$ cat config.mk
export PLATFORM = asap7
export DESIGN_NAME = cmp_event_tracker
export DESIGN_NICKNAME = d
export VERILOG_FILES = /design/src/rtl/cmp_track_pkg.sv /design/src/rtl/cmp_flag_decode.sv /design/src/rtl/cmp_event_tracker.sv
export SDC_FILE = /design/constraint.sdc
export NUM_CORES = 1
export LEC_CHECK = 0
export BUFFER_PORTS_ARGS = -buffer_cell BUFx4_ASAP7_75t_R
export CAP_MARGIN = 10
export CORE_MARGIN = 0.75
export CORE_UTILIZATION = 30
export CORNER = BC
export CTS_CLUSTER_DIAMETER = 8
export DETAILED_ROUTE_END_ITERATION = 10
export SYNTH_ARGS = -nofsm -noshare
export SYNTH_HDL_FRONTEND = slang
export SYNTH_HIERARCHICAL = 1
export SYNTH_MINIMUM_KEEP_SIZE = 0
export SYNTH_SLANG_ARGS = --single-unit
$ cat constraint.sdc
# times in ps, capacitances in fF
create_clock -name clk -period 600 [get_ports clk]
set_clock_uncertainty 10 [all_clocks]
set_input_delay 0 -clock clk [delete_from_list [all_inputs] [get_ports clk]]
set_output_delay 0 -clock clk [all_outputs]
set_load 10 [all_outputs]
$ cat src/rtl/cmp_track_pkg.sv
// Shared encodings for the comparator event tracker: debounced state codes and rank ordering.
package cmp_track_pkg;

    typedef enum logic [1:0] {
        ST_UNK   = 2'b00,
        ST_BELOW = 2'b01,
        ST_AT    = 2'b10,
        ST_ABOVE = 2'b11
    } trk_state_e;

    // Encodings are chosen so that rank order matches numeric order (UNK never compared).
    function automatic logic rank_above(input trk_state_e a, input trk_state_e b);
        return (logic'(a > b));
    endfunction

endpackage

$ cat src/rtl/cmp_flag_decode.sv
// Combinational decode of the comparator flag triple into a legal bit and a category.
import cmp_track_pkg::*;

module cmp_flag_decode (
    input  logic       agtb,
    input  logic       aeqb,
    input  logic       altb,
    output logic       legal,
    output trk_state_e cat
);

    always_comb begin
        legal = 1'b1;
        cat   = ST_UNK;
        unique case ({agtb, aeqb, altb})
            3'b100:  cat = ST_ABOVE;
            3'b010:  cat = ST_AT;
            3'b001:  cat = ST_BELOW;
            default: legal = 1'b0;
        endcase
    end

endmodule

$ cat src/rtl/cmp_event_tracker.sv
// Debounced BELOW/AT/ABOVE tracker with rise/fall pulses and a saturating transition counter.
// Build option: define CMP_TRACK_ERR_HOLD_EN to make flag_err sticky until rst.
import cmp_track_pkg::*;

//  state    | meaning
//  ---------+-----------------------------------------------
//  ST_UNK   | no debounced category yet (after reset)
//  ST_BELOW | DEBOUNCE agreeing a<b samples seen
//  ST_AT    | DEBOUNCE agreeing a==b samples seen
//  ST_ABOVE | DEBOUNCE agreeing a>b samples seen
module cmp_event_tracker #(
    parameter int DEBOUNCE = 3,
    parameter int CNT_W    = 8
) (
    input  logic             clk,
    input  logic             rst,
    input  logic             in_valid,
    input  logic             agtb,
    input  logic             aeqb,
    input  logic             altb,
    output logic [1:0]       state,
    output logic             rise_pulse,
    output logic             fall_pulse,
    output logic [CNT_W-1:0] event_cnt,
    output logic             flag_err
);

    localparam int RUN_W = $clog2(DEBOUNCE + 1);

    trk_state_e       state_q, state_d;
    trk_state_e       cand_q, cand_d;
    logic [RUN_W-1:0] run_q, run_d, run_upd;
    logic             legal;
    trk_state_e       cat;
    logic             sample_ok;
    logic             rise_set, fall_set;

    cmp_flag_decode u_decode (
        .agtb  (agtb),
        .aeqb  (aeqb),
        .altb  (altb),
        .legal (legal),
        .cat   (cat)
    );

    assign sample_ok = in_valid & legal;
    assign state     = state_q;

    always_ff @(posedge clk) begin
        if (rst) begin
            state_q <= ST_UNK;
            cand_q  <= ST_UNK;
            run_q   <= '0;
        end else begin
            state_q <= state_d;
            cand_q  <= cand_d;
            run_q   <= run_d;
        end
    end

    always_comb begin
        state_d = state_q;
        cand_d  = cand_q;
        run_d   = run_q;
        run_upd = '0;
        if (sample_ok) begin
            if (cat == state_q) begin
                run_d = '0;
            end else begin
                if (cat == cand_q) begin
                    run_upd = run_q + 1'b1;
                end else begin
                    cand_d  = cat;
                    run_upd = RUN_W'(1);
                end
                // Commit on the DEBOUNCE-th agreeing sample and restart the run.
                if (run_upd == RUN_W'(DEBOUNCE)) begin
                    state_d = cand_d;
                    run_d   = '0;
                end else begin
                    run_d = run_upd;
                end
            end
        end
    end

    always_comb begin
        rise_set = 1'b0;
        fall_set = 1'b0;
        if (state_q != ST_UNK && state_d != state_q) begin
            rise_set = rank_above(state_d, state_q);
            fall_set = rank_above(state_q, state_d);
        end
    end

    always_ff @(posedge clk) begin
        if (rst) begin
            rise_pulse <= 1'b0;
            fall_pulse <= 1'b0;
            event_cnt  <= '0;
        end else begin
            rise_pulse <= rise_set;
            fall_pulse <= fall_set;
            if ((rise_set || fall_set) && event_cnt != '1)
                event_cnt <= event_cnt + 1'b1;
        end
    end

    always_ff @(posedge clk) begin
        if (rst) begin
            flag_err <= 1'b0;
        end else begin
`ifdef CMP_TRACK_ERR_HOLD_EN
            if (in_valid && !legal)
                flag_err <= 1'b1;
`else
            flag_err <= in_valid & ~legal;
`endif
        end
    end

endmodule

-- Yosys cells after proc, flatten, opt, wreduce, memory -nomap -nowiden
Cells that the tools add are included.
- flip-flop bits (word level): 17
- input bits: 6
- output and inout port bits: 13
- word-level logic and storage cells: 42
- add/sub/neg operators: 2
- magnitude comparators: 2
- equality and inequality tests: 8
- muxes and demuxes: 13
- bitwise gates (word level): 4
- reduce and logical (&&, ||, !) cells: 6
- operators with widths (operator ; count):
    2-bit 2-to-1 mux ; 9
    8-bit by 1-bit adder with 8-bit output (second input constant) ; 1
    8-bit != test (second input constant) ; 1
    2-bit case mux with 3 select lines ; 1
    2-bit equality test ; 2
    2-bit greater-than comparator ; 2
    3-bit by 1-bit equality test with 1-bit output (second input constant) ; 1
    3-bit by 2-bit equality test with 1-bit output (second input constant) ; 1
    3-bit equality test (second input constant) ; 1
    1-bit 2-to-1 mux ; 3
    3-bit OR reduction ; 1
    2-bit by 1-bit adder with 2-bit output (second input constant) ; 1
    1-bit AND ; 2
    2-bit equality test (second input constant) ; 1
    1-bit logical AND ; 2
    2-bit != test ; 1
    1-bit NOT ; 2
    2-bit AND reduction ; 1
    2-bit nonzero test ; 1
    1-bit logical OR ; 1

-- Longest topological paths before layout
Gate-level depths: netlist (run 1).
- word-level depth: 15
- depth in mapped cells: 8
- mapped depth without buffers: 7

-- Cells and area by module
Netlist (run 1), hierarchy kept.
- by module, submodules not included (module ; times used ; cells each ; area each (um^2) ; sequential area each (um^2)):
    cmp_event_tracker ; 1 ; 119 ; 15.353 ; 4.957
    cmp_flag_decode ; 1 ; 6 ; 0.758 ; 0.000

-- Worst setup path before layout (run 1)
OpenSTA, ideal clock, no wires.
- path type: register to register
- from: register state_q[0] (netlist: state[0])
- to: register event_cnt[6]
- arrival time: 176.1 ps
- required time: 579.9 ps
- slack: 403.8 ps
- stages on the path, launching flop included: 6
- period minus slack after synthesis: 196.2 ps
- cell sequence: DFFHQNx1 AND2x4 OR5x1 BUFx6f OR5x1 OA211x2
- word-level cells in the longest chain between the ends: 8
- elaborated cells on any way between the ends: 13
- those cells by class: order compare: 2; eq/ne: 2; mux: 5; reduce/logical: 4
- RTL lines (element ; RTL line ; source):
    from (decl) ; cmp_event_tracker.sv:30 ; trk_state_e state_q, state_d;
    from (signal assigned) ; cmp_event_tracker.sv:55 ; state_q <= state_d;
    2-bit equality test / 2-bit 2-to-1 mux (equally long branches) ; cmp_event_tracker.sv:67, cmp_event_tracker.sv:77 ;
    2-bit 2-to-1 mux ; cmp_event_tracker.sv:67 ; if (cat == state_q) begin
    2-bit 2-to-1 mux ; cmp_event_tracker.sv:66 ; if (sample_ok) begin
    2-bit != test ; cmp_event_tracker.sv:90 ; if (state_q != ST_UNK && state_d != state_q) begin
    1-bit logical AND ; cmp_event_tracker.sv:90 ;
    1-bit 2-to-1 mux ; cmp_event_tracker.sv:90 ;
    1-bit logical OR (*) ; cmp_event_tracker.sv:104 ; if ((rise_set || fall_set) && event_cnt != '1)
    1-bit logical AND (*) ; cmp_event_tracker.sv:104 ;
    to (signal assigned) ; cmp_event_tracker.sv:105 ; event_cnt <= event_cnt + 1'b1;
    to (decl) ; cmp_event_tracker.sv:24 ; output logic [CNT_W-1:0] event_cnt,
Mark *: on every way between the ends. The rest lies on a longest branch, timed or not.
A chain may end at the register's enable or synchronous reset.

-- Worst setup path after layout (run 1)
- from: register state_q[1] (netlist: state[1])
- to: register run_q[1]
- word-level cells in the longest chain between the ends: 2
- RTL lines (element ; RTL line ; source):
    2-bit equality test ; cmp_event_tracker.sv:67 ;
    2-bit 2-to-1 mux ; cmp_event_tracker.sv:67 ;
    to (signal assigned) ; cmp_event_tracker.sv:57 ; run_q <= run_d;
    to (decl) ; cmp_event_tracker.sv:32 ; logic [RUN_W-1:0] run_q, run_d, run_upd;
No other way between the ends.

==> results of run 1 <==
==> through the flow <==
step,setup WS [ps],hold slack [ps],cell area (um^2)
2_1_floorplan,404,-10.0,16.1
3_3_place_gp,377,8.57,18.8
3_5_place_dp,376,8.68,18.8
4_1_cts,389,1.99,19.7
5_1_grt,380,3.91,19.7
6_report,389,2.36,19.7
==> cell usage after synthesis (4+ instances only) <==
master | instances | area (um^2)
INVx1 | 19 | 0.831
OA21x2 | 4 | 0.408
NAND2x1 | 6 | 0.525
NOR2x1 | 9 | 0.787
OR5x1 | 5 | 0.583
BUFx2 | 5 | 0.365
AO21x1 | 5 | 0.437
OR3x1 | 4 | 0.350
DFFHQNx1 | 17 | 4.96
OA211x2 | 7 | 0.816
XOR2x2 | 4 | 0.642
AND5x1 | 5 | 0.583
==> metal layers <==
metal  wire (um)  up-vias  global-route usage [%]
M1             -      482                       -
M2           113      614                    9.98
M3           142       56                    10.3
M4            25       16                    2.24
M5            10        0                    1.57
M6             0        0                       0
M7             0        -                       0
==> critical path: stages, from the launching register on <==
cell	delay [ps]
DFFHQNx1	59
XOR2x2	29
AO21x1	42
OR5x1	41
AOI21x1	9
BUFx2	14
==> timing repair <==
action | 4_1_cts | 5_1_grt
hold buffers | 8 | 0
endpoints found under the hold margin | 10 | 0
endpoints found under the setup margin | 0 | 0
setup buffers | 0 | 0
==> final timing paths <==
check / start / to / depth (start not counted)
max: state[1]$_SDFF_PP0_ / run_q[1]$_SDFFE_PP0P_ / 5
min: in_valid / run_q[1]$_SDFFE_PP0P_ / 5
max reg2reg: state[1]$_SDFF_PP0_ / run_q[1]$_SDFFE_PP0P_ / 5
min reg2reg: event_cnt[7]$_SDFFE_PP0P_ / event_cnt[7]$_SDFFE_PP0P_ / 1
==> layout by cell type, fill, tap and decap left out, drive strengths merged <==
master	instances
AND2	4
OA211	7
AND5	5
XOR2	4
OR3	4
OR5	5
OA31	2
OA21	4
BUF	30
AO21	6
AO211	1
AOI211	1
NOR3	2
NOR2	10
MAJ	1
AND4	2
AO31	1
DFFHQN	17
OR4	5
AOI21	3
AND3	2
XNOR2	5
AOI22	1
NAND2	6
OR2	1
INV	19
==> kinds of logic (layout without fill, tap and decap cells) <==
| family | count (synthesis) | after routing | synth area share [%] |
|---|---|---|---|
| flip-flops | 17 | 17 | 30.8 |
| adder cells (fa/ha/maj) | 1 | 1 | 0.814 |
| AND/OR/NAND/NOR | 46 | 46 | 29.2 |
| buffers and inverters | 26 | 49 | 9.23 |
| XOR/XNOR | 9 | 9 | 9.23 |
| AO/OA/AOI/OAI | 26 | 26 | 20.7 |
==> power groups by stage <==
stage,Combinational [W],Clock [W],Sequential (W)
final,0.0000155,0.0000232,0.0000442
after global routing,0.0000162,0.0000245,0.0000443
after CTS,0.0000155,0.0000235,0.0000442
after detailed placement,0.0000145,0,0.0000460
after global placement,0.0000144,0,0.0000460
after floorplan,0.0000120,0,0.0000458
==> final cells by class <==
class                      instances  share of cell area [%]
timing repair buffer              26                    12.3
sequential                        17                    25.2
tap                               52                    7.70
multi-input combinational         82                    49.1
inverter                          19                    4.22
clock buffer                       4                    1.48
==> flip-flops by register name (all words and copies together) (netlist names) <==
signal,flops
cand_q,2
fall_pulse,1
rise_pulse,1
state,2
flag_err,1
run_q,2
event_cnt,8
==> results.md, run 1 <==
* Status: finished, final reports clean
* Dpl hpwl at 218 um
* Logic pwr share at 18.7%
* Cells after DPL at 188
* Reg-to-reg slack, setup at 389 ps
* Final setup TNS at 0 ps
* Sw Share at 27.8%
* Final nets at 155
* DRC errors left at 0
* I/O pin count at 19
* Post-Syn Area per Cell at 0.129 um^2
* Pleak at 11.9 nW
* FILL cells at 263
* Max-Cap Viols at 0
* CTS tree: built
* Critical setup path kind: reg -> reg
* Unrepaired setup endpoints after global routing: no
* Setup violators final at 0
* Tcrit/Tclk final at 35.1%
* Routed vias/inst at 5.84
* Final GP Congestion at 0.538
* Clock sink total at 17
* Largest net degree at the start of global routing at 15
* Max Buffers Root-to-Sink at 2
* DR pass1 iterations at 3
* Max-slew headroom at 75.2%
* Yosys reg bits at 17
* Design Power at 0.0000829 W
* Power Density at 4210 nW/um^2
* CTS resizes at 0
* Crit path max fanout at 14
* Final Critical Period at 211 ps
* Avg WL per Cell at 1.46 um
* Clock slew at reported path FFs at 24 ps
* Nature of the critical path startpoint: register
* Finished Layout Cells at 200
* Mapped Cells at 125
* H-tree Lvls at 1
* Routed WL at 291 um
* Final-report max-slew violation count at 0
* CP endpoint kind: register
* Core area at 51.2 um^2
* Unique masters post-synth at 32
* Critical path required time at 618 ps
* FMAX at 4740 MHz
* Clock power frac at 28.0%
* Final ANT Viol Nets at 0
* Final Hold Fails at 0
* Vias in the first global route at 1146
* Synth Flop Type: DFFHQNx1
* Routed via count at 1168
* Worst-margin pin slew at 79.4 ps
* Sequential Power Share at 53.4%
* Yosys warns at 33
* Syn_nets at 131
* Share of the yosys chip area belonging to registers at 30.8%
* Root Buffer: BUFx2
* Die area at 77.9 um^2
* Mapped Area at 16.1 um^2
* Area of the multi-input gates at 9.67 um^2
* Crit path arrival time at 228 ps
* Port Buffers at 18
* Core Util, Final at 38.5%
* Internal power at 0.0000598 W
* Row cnt at 26
* Storage element area at 4.96 um^2
* Peak VDD IR at 788 uV
* CTS buffer count at 3
* GRT overflow at 0
* Clock latency on the worst-skew pair at 34 ps
* P_sw at 0.0000230 W
* Chip Width at 8.83 um
* Share of synthesized registers carrying an async set or reset at 0%
* Initial Utilization at 31.5%
* Share of cells above drive strength 1 at 41.2%
* Iter 0 DRT Violations at 23
* First-pass GRT wire length at 487 um
* Antenna diodes at 0
* DIE HEIGHT at 8.83 um
* Worst min path class: in -> reg
* Total Routing Usage GR at 4.98%
* Area Overhead vs Synth at 22.2%
Note: power is estimated with default switching activity, not from simulation.
==> run 2: changes to the inputs <==
clock period = 210 ps   (was 600 ps; I/O delays follow)
==> results.md, run 2 (same netlist as run 1, synthesis figures left out) <==
* Status: finished, final reports clean (unchanged)
* DIE HEIGHT at 8.83 um (unchanged)
* Sequential Power Share at 50.8% (was 53.4%)
* FILL cells at 253 (was 263)
* Post-CTS setup buffers at 0 (unchanged)
* Share of cells above drive strength 1 at 47.6% (was 41.2%)
* Logic pwr share at 21.8% (was 18.7%)
* DRC errors left at 0 (unchanged)
* Final GP Congestion at 0.546 (was 0.538)
* Iter 0 DRT Violations at 4 (was 23)
* Max-slew headroom at 80.3% (was 75.2%)
* Unrepaired setup endpoints after global routing: no (unchanged)
* FMAX at 5160 MHz (was 4740 MHz)
* Critical path required time at 235 ps (was 618 ps)
* GRT overflow at 0 (unchanged)
* Design Power at 0.000247 W (was 0.0000829 W)
* M4 wire len at 19 um (was 25 um)
* P_sw at 0.0000692 W (was 0.0000230 W)
* Final worst slack at 16.1 ps (was 389 ps)
* Setup violators final at 0 (unchanged)
* Final nets at 173 (was 155)
* Clock latency on the worst-skew pair at 34 ps (about the same)
* Most frequent cells in the layout: 19 x INVx1, 18 x BUFx4, 18 x BUFx3 (was 19 x INVx1, 18 x BUFx4, 17 x DFFHQNx1)
* Max reg flops at 8 (unchanged)
* Routed vias/inst at 5.81 (was 5.84)
* Max Buffers Root-to-Sink at 2 (unchanged)
* Port Buffers at 18 (unchanged)
* CP endpoint: event_cnt[2]$_SDFFE_PP0P_ (was run_q[1]$_SDFFE_PP0P_)
* Final Hold Fails at 0 (unchanged)
* H-tree Lvls at 1 (unchanged)
* Area Overhead vs Synth at 32.4% (was 22.2%)
* Worst-margin pin slew at 63.2 ps (was 79.4 ps)
* Area of the multi-input gates at 9.67 um^2 (unchanged)
* Sw Share at 28.0% (was 27.8%)
* Row cnt at 26 (unchanged)
* Max-Cap Viols at 0 (unchanged)
* Nature of the critical path startpoint: register (unchanged)
* Tcrit/Tclk final at 92.3% (was 35.1%)
* M2 Routed Length at 125 um (was 113 um)
* Cells after DPL at 207 (was 188)
* Worst r2r dst: event_cnt[2]$_SDFFE_PP0P_ (was run_q[1]$_SDFFE_PP0P_)
* Power Density at 11600 nW/um^2 (was 4210 nW/um^2)
* Final ANT Viol Nets at 0 (unchanged)
* Most common cell after layout, fill and taps aside: INVx1 (unchanged)
* Routed WL at 316 um (was 291 um)
* Root Buffer: BUFx2 (unchanged)
* Avg WL per Cell at 1.45 um (was 1.46 um)
* Dpl hpwl at 237 um (was 218 um)
* Reg-to-reg slack, setup at 16 ps (was 389 ps)
* CP endpoint kind: register (unchanged)
* Largest net degree at the start of global routing at 14 (was 15)
* I/O pin count at 19 (unchanged)
* Pleak at 14.3 nW (was 11.9 nW)
* Clock slew at reported path FFs at 23 ps (was 24 ps)
* Routed via count at 1266 (was 1168)
* Crit path max fanout at 5 (was 14)
* FF-to-FF Start: state[1]$_SDFF_PP0_ (unchanged)
* First-pass GRT wire length at 531 um (was 487 um)
* Core area at 51.2 um^2 (unchanged)
* Vias in the first global route at 1221 (was 1146)
* Clock power frac at 27.4% (was 28.0%)
* Worst min path class: in -> reg (unchanged)
* Peak VDD IR at 2150 uV (was 788 uV)
* CTS tree: built (unchanged)
* Chip Width at 8.83 um (unchanged)
* Clock sink total at 17 (unchanged)
* Internal power at 0.000178 W (was 0.0000598 W)
* DR pass1 iterations at 2 (was 3)
* Antenna diodes at 0 (unchanged)
* Total Routing Usage GR at 5.39% (was 4.98%)
* Critical setup path kind: reg -> reg (unchanged)
* Final Critical Period at 194 ps (was 211 ps)
* Final setup TNS at 0 ps (unchanged)
* Critical Path Start: state[1]$_SDFF_PP0_ (unchanged)
* Die area at 77.9 um^2 (unchanged)
* Pre-CTS WS at 1.96 ps (was 376 ps)
* R2R cell count at 5 (unchanged)
* Storage element area at 4.96 um^2 (unchanged)
* Initial Utilization at 31.5% (unchanged)
* Top reg by flops: event_cnt (unchanged)
* M3 Routed Length at 164 um (was 142 um)
* Crit path arrival time at 219 ps (was 228 ps)
* Final-report max-slew violation count at 0 (unchanged)
* Finished Layout Cells at 218 (was 200)
* CTS buffer count at 3 (unchanged)
-- run 2: critical path: stages (launching register included) --
cell and delay (ps):
DFFHQNx1 50, AND2x4 21, OR5x1 45, BUFx6f 20
OR5x1 31, AO21x1 16
-- run 2: worst min-delay path by stage --
stage                         from                   endpoint  depth (start not counted)
after CTS                     aeqb     cand_q[1]$_SDFFE_PP0P_                          4
final                         aeqb     cand_q[1]$_SDFFE_PP0P_                          4
after floorplan           in_valid        flag_err$_SDFF_PP0_                          1
after global placement         rst  event_cnt[7]$_SDFFE_PP0P_                          2
after global routing          aeqb     cand_q[1]$_SDFFE_PP0P_                          4
after detailed placement       rst  event_cnt[7]$_SDFFE_PP0P_                          2
-- run 2: area by class of cell --
cell class / instances / area share, %
Clock buffer: 4 / 1.37
Inverter: 19 / 3.90
Multi-Input combinational cell: 82 / 45.3
Sequential cell: 17 / 23.2
Tap cell: 52 / 7.11
Timing Repair Buffer: 44 / 19.1
-- run 2: power groups by stage --
| stage | registers, W | clock network, W | logic (W) |
|---|---|---|---|
| floorplan | 0.000131 | 0 | 0.0000342 |
| global placement | 0.000131 | 0 | 0.0000508 |
| detailed placement | 0.000131 | 0 | 0.0000514 |
| CTS | 0.000126 | 0.0000693 | 0.0000540 |
| global route | 0.000126 | 0.0000724 | 0.0000563 |
| finish | 0.000126 | 0.0000677 | 0.0000538 |
-- run 2: metrics by stage --
| stage | instance area, um^2 | hold slack (ps) | utilization (%) |
|---|---|---|---|
| floorplan | 16.1 | -10.0 | - |
| global route | 21.3 | 4.31 | 41.7 |
| global placement | 20.5 | 8.88 | 40.1 |
| CTS | 21.3 | 2.86 | 41.7 |
| finish | 21.3 | 3.92 | 41.7 |
| detailed placement | 20.5 | 8.82 | 40.1 |
-- run 2: metal layers --
layer	vias up	track usage (%)	share of wire, %
M7	-	0	0
M6	0	0	0
M5	0	1.01	1.6
M4	11	2.24	6.0
M3	49	11.2	52
M2	688	11.5	40
M1	518	-	-
-- run 2: repair_timing --
action | 4_1_cts | 5_1_grt
setup endpoints to repair | 0 | 0
gates resized for setup | 0 | 0
hold buffers | 7 | 0
endpoints found under the hold margin | 8 | 0
==> run 3: changes to the inputs <==
MAX_ROUTING_LAYER = M5   (was unset)
==> results.md, run 3 (same netlist as run 1, synthesis figures left out) <==
* Final GP Congestion at 0.617 (was 0.546)
* Final nets at 173 (unchanged)
* Finished Layout Cells at 218 (unchanged)
* Most common cell after layout, fill and taps aside: INVx1 (unchanged)
* Chip Width at 8.83 um (unchanged)
* Max-Cap Viols at 0 (unchanged)
* Row cnt at 26 (unchanged)
* Internal power at 0.000178 W (about the same)
* Final-report max-slew violation count at 0 (unchanged)
* Total Routing Usage GR at 6.91% (was 5.39%)
* Initial Utilization at 31.5% (unchanged)
* Pleak at 14.3 nW (unchanged)
* Port Buffers at 18 (unchanged)
* Hold slack final at 3.94 ps (was 3.92 ps)
* Most used cell, CP: AND5x1 (was OR5x1)
* Hold path cells at 4 (unchanged)
* Hold path start: aeqb (unchanged)
* Sw Share at 27.9% (was 28.0%)
* Final Critical Period at 194 ps (about the same)
* Clock latency on the worst-skew pair at 33 ps (was 34 ps)
* Worst path max stage delay at 46 ps (was 50 ps)
* Cells after DPL at 207 (unchanged)
* GRT overflow at 0 (unchanged)
* Max reg flops at 8 (unchanged)
* Iter 0 DRT Violations at 6 (was 4)
* Area of placed instances at 20.5 um^2 (unchanged)
* Tcrit/Tclk final at 92.5% (was 92.3%)
* P_sw at 0.0000688 W (was 0.0000692 W)
* DIE HEIGHT at 8.83 um (unchanged)
* CTS tree: built (unchanged)
* Crit path arrival time at 211 ps (was 219 ps)
* Setup violators final at 0 (unchanged)
* CP endpoint kind: register (unchanged)
* Final setup TNS at 0 ps (unchanged)
* CTS buffer count at 3 (unchanged)
* R2R cell count at 5 (unchanged)
* Worst r2r dst: event_cnt[2]$_SDFFE_PP0P_ (unchanged)
* Dpl hpwl at 238 um (was 237 um)
* Core Util, Final at 41.7% (unchanged)
* M3 Routed Length at 164 um (unchanged)
* M4 wire len at 20 um (was 19 um)
* Die area at 77.9 um^2 (unchanged)
* Logic pwr share at 21.8% (about the same)
* Area Overhead vs Synth at 32.4% (unchanged)
* Status: finished, final reports clean (unchanged)
* Reg-to-reg slack, setup at 16 ps (about the same)
* Worst-margin pin slew at 63.9 ps (was 63.2 ps)
* Routed via count at 1261 (was 1266)
* Root Buffer: BUFx2 (unchanged)
* Worst min path class: in -> reg (unchanged)
* Max-slew headroom at 80.0% (was 80.3%)
* Max Buffers Root-to-Sink at 2 (unchanged)
* Crit path cell chain: BUFx3 -> XOR2x2 -> AND5x1 -> AND5x1 -> AO21x1 (was AND2x4 -> OR5x1 -> BUFx6f -> OR5x1 -> AO21x1)
* FF-to-FF Start: cand_q[1]$_SDFFE_PP0P_ (was state[1]$_SDFF_PP0_)
* Power Density at 11600 nW/um^2 (about the same)
* Final ANT Viol Nets at 0 (unchanged)
* Sequential Power Share at 50.9% (was 50.8%)
* CP max stage cell: DFFHQNx1 (unchanged)
* Largest net degree at the start of global routing at 14 (unchanged)
* First-pass GRT wire length at 530 um (was 531 um)
* Critical path required time at 227 ps (was 235 ps)
* H-tree Lvls at 1 (unchanged)
* Final instance area at 21.3 um^2 (unchanged)
* Core area at 51.2 um^2 (unchanged)
* DRC errors left at 0 (unchanged)
* Vias in the first global route at 1240 (was 1221)
* Clock power frac at 27.2% (was 27.4%)
* Clock slew at reported path FFs at 23 ps (about the same)
* Top reg by flops: event_cnt (unchanged)
* M2 Routed Length at 123 um (was 125 um)
* I/O pin count at 19 (unchanged)
* Routed WL at 316 um (unchanged)
* Avg WL per Cell at 1.45 um (unchanged)
* Nature of the critical path startpoint: register (unchanged)
* Most frequent cells in the layout: 19 x INVx1, 18 x BUFx4, 18 x BUFx3 (unchanged)
* Unrepaired setup endpoints after global routing: no (unchanged)
* Worst Hold Endpoint: cand_q[1]$_SDFFE_PP0P_ (unchanged)
* Peak VDD IR at 2300 uV (was 2150 uV)
* Final Hold Fails at 0 (unchanged)
* Routed vias/inst at 5.78 (was 5.81)
* Antenna diodes at 0 (unchanged)
* DR pass1 iterations at 2 (unchanged)
* Crit path max fanout at 6 (was 5)
* FMAX at 5150 MHz (was 5160 MHz)
* Critical setup path kind: reg -> reg (unchanged)
* Share of cells above drive strength 1 at 47.6% (unchanged)
* Clock sink total at 17 (unchanged)
[run 3: cell counts in the layout (fill, tap and decap cells not counted)]
Identical to the previous run, type by type.
[run 3: critical path, delay by kind of cell (launching register included)]
kind	cells	cell delay (ps)
simple gates	2	76
xor+xnor	1	23
buf+inv	1	18
compound gates	1	13
flops	1	46
[run 3: final cells by class]
type / instances / area (um^2)
Clock buffer: 4 / 0.292
Timing Repair Buffer: 44 / 4.07
Tap cell: 52 / 1.52
Sequential cell: 17 / 4.96
Inverter: 19 / 0.831
Fill cell: 269 / 29.8
Multi-Input combinational cell: 82 / 9.67
[run 3: per-layer routing]
layer,global-route usage [%],share of wire [%],up-vias
M1,-,-,517
M2,11.0,39,681
M3,11.5,52,52
M4,1.92,6.3,11
M5,1.17,2.2,0
M6,-,0,0
M7,-,0,-
[run 3: metrics by stage]
step | setup WS [ps] | total power (W)
after floorplan | 13.8 | 0.000165
after global placement | 3.48 | 0.000181
after detailed placement | 1.40 | 0.000182
after CTS | 17.1 | 0.000248
after global routing | 9.55 | 0.000254
final | 15.8 | 0.000247
[run 3: how the worst max path moves through the flow]
stage / slack [ps] / cells past startpoint / end / startpoint
after floorplan: 14 / 5 / event_cnt[6]$_SDFFE_PP0P_ / state[0]$_SDFF_PP0_
after detailed placement: 1 / 9 / cand_q[1]$_SDFFE_PP0P_ / agtb
after CTS: 17 / 5 / event_cnt[2]$_SDFFE_PP0P_ / cand_q[1]$_SDFFE_PP0P_
after global routing: 10 / 5 / event_cnt[7]$_SDFFE_PP0P_ / state[1]$_SDFF_PP0_
final: 16 / 5 / event_cnt[2]$_SDFFE_PP0P_ / cand_q[1]$_SDFFE_PP0P_
after global placement: 3 / 9 / cand_q[0]$_SDFFE_PP0P_ / agtb
[run 3: repair_timing]
item | in CTS | in global routing
endpoints found under the hold margin | 8 | 0
hold buffers | 7 | 0
setup buffers | 0 | 0
gates resized for setup | 0 | 0
[run 3: power groups by stage]
stage                     clock network [W]  registers, W  logic (W)
final                             0.0000672      0.000126  0.0000538
after global routing              0.0000721      0.000126  0.0000562
after CTS                         0.0000681      0.000126  0.0000540
after detailed placement                  0      0.000131  0.0000514
after global placement                    0      0.000131  0.0000508
after floorplan                           0      0.000131  0.0000342
